--- config.mk ---
export PLATFORM = ihp-sg13g2
export DESIGN_NAME = data_mem_responder
export DESIGN_NICKNAME = d
export VERILOG_FILES = /design/src/rtl/data_mem_responder.sv
export SDC_FILE = /design/constraint.sdc
export NUM_CORES = 2
export LEC_CHECK = 0
export BUFFER_PORTS_ARGS = -buffer_cell sg13g2_buf_2
export CORE_MARGIN = 22
export CORE_UTILIZATION = 60
export DETAILED_ROUTE_END_ITERATION = 10
export HOLD_SLACK_MARGIN = 0.1
export PLACE_DENSITY = 0.85
export SLEW_MARGIN = 15
export SYNTH_ARGS = -nofsm -noshare
export SYNTH_HDL_FRONTEND = slang
export SYNTH_SLANG_ARGS = --single-unit
--- constraint.sdc ---
create_clock -name clk -period 1.8 [get_ports clk]
set_input_delay 0.27 -clock clk [delete_from_list [all_inputs] [get_ports clk]]
set_output_delay 0.27 -clock clk [all_outputs]
set_load 0.03 [all_outputs]
--- src/rtl/data_mem_responder.sv ---
// Data-memory responder for the single-cycle CPU: word RAM plus an MMIO page
// holding GPIO, a free-running cycle counter, a byte TX FIFO and its status.
module data_mem_responder #(
  parameter int          DEPTH      = 64,
  parameter int          FIFO_DEPTH = 8,
  parameter int          GPIO_W     = 8,
  parameter logic [31:0] MMIO_BASE  = 32'h0000_FF00
) (
  input  logic              clk,
  input  logic              reset,
  input  logic              MemWrite,
  input  logic [31:0]       Mem_WrAddr,
  input  logic [31:0]       Mem_WrData,
  output logic [31:0]       ReadData,
  output logic [GPIO_W-1:0] gpio_out,
  output logic [7:0]        tx_data,
  output logic              tx_valid,
  input  logic              tx_ready,
  output logic              tx_overflow
);

  localparam int          AW        = $clog2(DEPTH);
  localparam int          PW        = $clog2(FIFO_DEPTH);
  localparam int          CW        = PW + 1;
  localparam logic [31:0] RAM_BYTES = 32'(DEPTH * 4);

  localparam logic [1:0] REG_GPIO   = 2'd0;
  localparam logic [1:0] REG_CYCLE  = 2'd1;
  localparam logic [1:0] REG_TXDATA = 2'd2;
  localparam logic [1:0] REG_STATUS = 2'd3;

  logic [31:0]       ram_q [DEPTH];
  logic [7:0]        fifo_q [FIFO_DEPTH];

  logic [GPIO_W-1:0] gpio_q, gpio_d;
  logic [31:0]       cycle_q, cycle_d;
  logic [PW-1:0]     wr_ptr_q, wr_ptr_d;
  logic [PW-1:0]     rd_ptr_q, rd_ptr_d;
  logic [CW-1:0]     count_q, count_d;
  logic              ovf_q, ovf_d;

  logic              in_ram, in_mmio;
  logic [1:0]        reg_sel;
  logic [AW-1:0]     word_idx;
  logic              wr_ram, wr_gpio, wr_cycle, wr_status;
  logic              push, push_ok, pop, full, empty;
  logic [31:0]       status;
  logic              unused_addr_lsbs;

  // Byte offset within the word is irrelevant: all accesses are word-aligned.
  assign unused_addr_lsbs = ^Mem_WrAddr[1:0];

  assign in_ram   = Mem_WrAddr < RAM_BYTES;
  assign in_mmio  = Mem_WrAddr[31:4] == MMIO_BASE[31:4];
  assign reg_sel  = Mem_WrAddr[3:2];
  assign word_idx = Mem_WrAddr[AW+1:2];

  assign wr_ram    = MemWrite && in_ram;
  assign wr_gpio   = MemWrite && in_mmio && (reg_sel == REG_GPIO);
  assign wr_cycle  = MemWrite && in_mmio && (reg_sel == REG_CYCLE);
  assign push      = MemWrite && in_mmio && (reg_sel == REG_TXDATA);
  assign wr_status = MemWrite && in_mmio && (reg_sel == REG_STATUS);

  assign full    = count_q == CW'(FIFO_DEPTH);
  assign empty   = count_q == '0;
  assign pop     = !empty && tx_ready;
  // A push into a full FIFO only lands when the head leaves in the same cycle.
  assign push_ok = push && (!full || pop);

  assign status = {16'h0, 8'(count_q), 5'h0, ovf_q, empty, full};

  always_comb begin
    ReadData = 32'h0;
    if (in_ram) begin
      ReadData = ram_q[word_idx];
    end else if (in_mmio) begin
      case (reg_sel)
        REG_GPIO:   ReadData = 32'(gpio_q);
        REG_CYCLE:  ReadData = cycle_q;
        REG_TXDATA: ReadData = 32'h0;
        default:    ReadData = status;
      endcase
    end
  end

  always_comb begin
    gpio_d   = wr_gpio ? Mem_WrData[GPIO_W-1:0] : gpio_q;
    cycle_d  = wr_cycle ? Mem_WrData : cycle_q + 32'd1;
    wr_ptr_d = push_ok ? wr_ptr_q + PW'(1) : wr_ptr_q;
    rd_ptr_d = pop ? rd_ptr_q + PW'(1) : rd_ptr_q;
    count_d  = count_q;
    case ({push_ok, pop})
      2'b10:   count_d = count_q + CW'(1);
      2'b01:   count_d = count_q - CW'(1);
      default: count_d = count_q;
    endcase
    ovf_d = ovf_q;
    if (push && !push_ok) ovf_d = 1'b1;
    // Clearing write wins over a same-cycle overflow.
    if (wr_status && Mem_WrData[2]) ovf_d = 1'b0;
  end

  // Storage arrays are not reset; the FIFO head is masked while empty.
  always_ff @(posedge clk) begin
    if (wr_ram) ram_q[word_idx] <= Mem_WrData;
    if (push_ok) fifo_q[wr_ptr_q] <= Mem_WrData[7:0];
  end

  always_ff @(posedge clk) begin
    if (reset) begin
      gpio_q   <= '0;
      cycle_q  <= '0;
      wr_ptr_q <= '0;
      rd_ptr_q <= '0;
      count_q  <= '0;
      ovf_q    <= 1'b0;
    end else begin
      gpio_q   <= gpio_d;
      cycle_q  <= cycle_d;
      wr_ptr_q <= wr_ptr_d;
      rd_ptr_q <= rd_ptr_d;
      count_q  <= count_d;
      ovf_q    <= ovf_d;
    end
  end

  assign gpio_out    = gpio_q;
  assign tx_valid    = !empty;
  assign tx_data     = empty ? 8'h0 : fifo_q[rd_ptr_q];
  assign tx_overflow = ovf_q;

endmodule

== Yosys cells after proc, flatten, opt, wreduce, memory -nomap -nowiden ==
Memory sizes are Yosys's and may differ from the RTL's. A register that Yosys moved wholly into a read port is not among the register bits.
Index checks and enable logic that the tools add are counted.
Word-level totals
  register bits after elaboration: 51
  RAM bits: 2112
  input bits: 68
  output and inout bits: 50
  logic and storage cells: 51
  memories: 2
Memory list
  ram_q: words 64, bits a word 32, read ports 1, clocked after Yosys merged registers in 0, wr ports 1, RTL line 32  | logic [31:0] ram_q [DEPTH];
  fifo_q: words 8, bits a word 8, read ports 1, clocked after Yosys merged registers in 1, wr ports 1, RTL line 33  | logic [7:0] fifo_q [FIFO_DEPTH];
Cells by class
  add/sub/neg operators: 5
  order comparisons: 1
  equal/unequal tests: 7
  muxes and demuxes: 12
  reductions and logical operators: 18
Operators with widths (number)
  two-way mux 32 bit: 3
  one-hot mux 32 bit (3 select lines): 1
  adder 32 x 1 -> 32 bit, second input constant: 1
  < comparator 32 x 9 -> 1 bit, second input constant: 1
  == test 28 x 12 -> 1 bit, second input constant: 1
  logical AND 1 bit: 10
  two-way mux 8 bit: 1
  one-hot mux 4 bit (2 select lines): 1
  adder 3 x 1 -> 3 bit, second input constant: 2
  == test 2 bit, second input constant: 3
  two-way mux 3 bit: 2
  adder 4 x 1 -> 4 bit, second input constant: 1
  == test 2 x 1 -> 1 bit, second input constant: 2
  == test 4 bit, second input constant: 1
  zero test 4 bit: 1
  two-way mux 1 bit: 4
  subtractor 4 x 1 -> 4 bit, second input constant: 1
  zero test 1 bit: 3
  zero test 2 bit: 1
  nonzero test 2 bit: 1
  OR reduction 2 bit: 1
  logical OR 1 bit: 1

== Longest topological paths before layout ==
  word-level depth: 7
  gate-level depth with buffers: 12
  mapped depth without buffers: 6

== Least setup slack after synthesis ==
No wires, ideal clock.
  path type: input to output
  from: in Mem_WrAddr[2]
  to: out ReadData[30]
  arrival: 1580 ps
  required time: 1530 ps
  setup slack: -50 ps
  stages on the path: 9
  cells stage by stage: buf_8 buf_4 buf_2 buf_4 mux4_1 a22oi_1 nand4_1 nor4_1 o21ai_1
Between the ends
  longest elaborated chain between the ends: 4
  elaborated cells between the ends (all ways): 8
  those cells by class: 1 x order compare; 2 x eq/ne; 3 x mux; 1 x reduce/logical; 1 x memory
Ends and longest elaborated chain
  start: declaration: RTL line 12  | input logic [31:0] Mem_WrAddr,
  branches (longest 3 deep; another with < comparator 32 x 9 -> 1 bit)
  two-way mux 32 bit *: RTL line 74  | if (in_ram) begin
  end: declaration: RTL line 14  | output logic [31:0] ReadData,
Mark *: on every way between the ends.

== Worst setup path in the final report ==
  from: in Mem_WrAddr[3]
  to: out ReadData[9]
The elaborated chain is that of the path after synthesis.

==> impl_metrics.csv <==
group,metric,value,unit
min_path,hp-start,"Mem_WrData[6]",
finish,area_delta_synth_final,28.2,%
timing,fin_crit,2.40,ns
cts,cts_root_buffer,"buf_16",
outcome,status,"finished, violations left",
grt,grt_pass1_vias,75800,
critical_path,path_max_fanout,7,
flow_run,max_cap_violations,0,
finish,fill_cells,9262,
yosys,synth_comb_area_leader,"multiplexers",
die,fp.dieArea,363000,um^2
grt,track_usage,18.2,%
finish,final_cell_mix,"2326 x mux2_1, 2166 x tiehi, 2144 x dfrbpq_1, 689 x buf_1, 583 x buf_16",
grt,metal4_usage,4.93,%
drt,drc,0,
critical_path,r2r-start,"cycle_q[1]",
timing,grt_setup_unrepaired,"yes",
timing,tightest_slew,0.457,ns
yosys,syn_avg_cell_area,26.2,um^2
die,num_tap_cells,0,
cts,clock_latency,0.46,ns
yosys,yosys_warnings,1,
finish,diodes,0,
drt,drtIter0Drc,9275,
cts,cts.sinks,2166,
min_path,hold_path_class,"primary input to register",
timing,post-route-period-util,134,%
die,rows,147,
drt,vias,80600,
die,io_pins,118,
yosys,yosys.area_share.simple,3.83,%
critical_path,crit_required,1.53,ns
cts,cts_buffers,352,
yosys,synth_compound_area_share,2.72,%
yosys,synth_area,187000,um^2
yosys,synth_area_leaders,"dfrbpq_1 57%, mux2_1 23%, mux4_1 8.0%, buf_8 2.5%, buf_1 1.5%",
timing,setup_viol,251,
die,dieWidth,603,um
min_path,min_to,"ram_q[7][6]",
die,core_area,310000,um^2
yosys,synth_ff_type,"dfrbpq_1",
grt,grt_first_pass_wirelength,731000,um
timing,drv_fanout,1,
critical_path,cp-end-kind,"output port",
die,die_y,603,um
placement,port_buffers,115,
drt,drtPass1Iterations,9,
yosys,synth_xor_area_share,0.287,%
grt,grt.busiest_layer,"Metal2",
power_and_ir_drop,peakVddDrop,0.0139,V
drt,wl_per_cell,53.3,um
timing,fin_skew,0.0101,ns
drt,viasPerCell,7.54,
power_and_ir_drop,p_total,119,mW
timing,hold_viol,0,
outcome,violations,"fanout limit, setup timing",
timing,slew_headroom,81.8,%
cts,cts_tree,"built",
timing,finalMaxSlewViolations,0,
min_path,min_path_cells,3,
drt,ant_nets,0,
placement,place_inst,10100,
finish,drive_above_1_share,15.7,%
placement,dpl.hpwl,353000,um
critical_path,r2r-end,"cycle_q[17]",
finish,fin_cells,10700,
grt,grt_max_degree,17,
yosys,synth_cells,7149,
grt,grtUsagemetal3,26.5,%
yosys,yosys_register_bits,2166,
critical_path,r2r_slack,-0.11,ns
critical_path,start_kind,"primary input",
timing,timing.hold.ws,0.233,ns
cts,cts.htree.levels,6,
die,start_util,60.3,%
grt,grt_antenna_before_repair,0,
finish,final_common_cell,"mux2_1",
cts,clk_pin_slew,0.03,ns
cts,clk_path_buf_depth,4,
critical_path,worstPathArrival,2.13,ns
yosys,yosys.area.top_type_share,56.7,%
power_and_ir_drop,power_density,497,nW/um^2
placement,place.gp.congestion,0.538,
finish,final_nets,10700,
power_and_ir_drop,power.leakage,6930,nW
grt,grt_overflow,0,
timing,fmax,0.416,GHz
yosys,synthMuxAreaShare,30.6,%
critical_path,worst-r2r-cell-count,8,
timing,worst_slack,-0.603,ns
critical_path,criticalPathCategory,"primary input to output port",
yosys,synth_cell_types,33,
yosys,synth_area_leader_cell,"dfrbpq_1",
drt,postRouteWirelength,571000,um
grt,metal2_usage,42.9,%
yosys,ys_seq_area_share,56.7,%
[per-layer routing]
metal,share of wire (%),up-vias,wire [um]
Metal1,-,33000,-
Metal2,45,39800,258000
Metal3,39,7378,222000
Metal4,15,426,86200
Metal5,0.80,-,4580
[kinds of logic (layout without fill, tap and decap cells)]
family / Yosys count / count (layout)
flops: 2166 / 2166
simple gates: 805 / 805
xor+xnor: 37 / 37
compound gates: 520 / 520
mux: 2722 / 2722
other cells: 1 / 2166
buf+inv: 898 / 2285
[worst max-delay path, cell delays in order]
cell     delay [ns]
buf_8          0.06
buf_16         0.08
buf_16         0.08
buf_1          0.29
mux4_1         0.21
a22oi_1        0.23
nand2_1        0.12
nor4_2         0.37
buf_2          0.18
o21ai_1        0.09
buf_2          0.14
[worst max-delay path by stage]
stage | from | to | slack [ns] | cells after the start
finish | Mem_WrAddr[3] | ReadData[9] | -0.60 | 11
global route | ram_q[25][18] | ReadData[18] | -0.71 | 8
CTS | ram_q[59][6] | ReadData[6] | -0.59 | 9
detailed placement | Mem_WrAddr[2] | ReadData[9] | -1.50 | 13
global placement | Mem_WrAddr[4] | ReadData[9] | -1.07 | 14
floorplan | Mem_WrAddr[2] | ReadData[30] | -0.01 | 9
[synth_stat cells, types with 111 or more instances]
| cell type | instances |
|---|---|
| a21oi_1 | 122 |
| buf_8 | 200 |
| buf_2 | 168 |
| nand2_1 | 175 |
| o21ai_1 | 217 |
| mux4_1 | 395 |
| buf_4 | 129 |
| mux2_1 | 2327 |
| buf_1 | 376 |
| and2_1 | 111 |
| a22oi_1 | 156 |
| nor2_1 | 111 |
| dfrbpq_1 | 2166 |
[what timing repair did]
action / CTS / global route
endpoints found under the hold margin: 160 / 0
gates resized for setup: 385 / 164
setup endpoints to repair: 227 / 216
setup buffers: 70 / 85
hold buffers: 33 / 0
pin swaps: 124 / 118
[registers in the layout (all words and copies together), names as in the netlist, named ones only]
signal and count:
gpio_out 8, cycle_q 32, rd_ptr_q 3, ram_q 2048, tx_overflow 1, count_q 4, wr_ptr_q 3, fifo_q 64
[cell type report]
type | count | area [um^2] | share of cell area (%)
sequential | 2166 | 106000 | 44.2
multi-input combinational | 4084 | 70700 | 29.5
timing repair buffer | 1861 | 29200 | 12.2
clock buffer | 397 | 18000 | 7.51
tie | 2166 | 15700 | 6.55
inverter | 25 | 145 | 0.0605
clock inverter | 2 | 10.9 | 0.00454
[where the power goes]
part | total [mW] | switching (mW) | internal, mW
clock | 48.5 | 16.4 | 32.1
sequential | 65.4 | 0.0905 | 65.3
combinational | 5.44 | 3.03 | 2.41
[metrics by stage]
| stage | setup slack, ns | util [%] | instance area, um^2 | TNS, ns |
|---|---|---|---|---|
| after CTS | -0.587 | 76.7 | 238000 | -13.30 |
| after global routing | -0.707 | 77.3 | 240000 | -18.01 |
| final | -0.603 | 77.3 | 240000 | -21.91 |
| after detailed placement | -1.50 | 69.6 | 216000 | -877.98 |
| after floorplan | -0.00958 | - | 203000 | -0.0128 |
| after global placement | -1.07 | 69.6 | 216000 | -766.44 |
No activity file was read; power rests on OpenSTA's default activity.
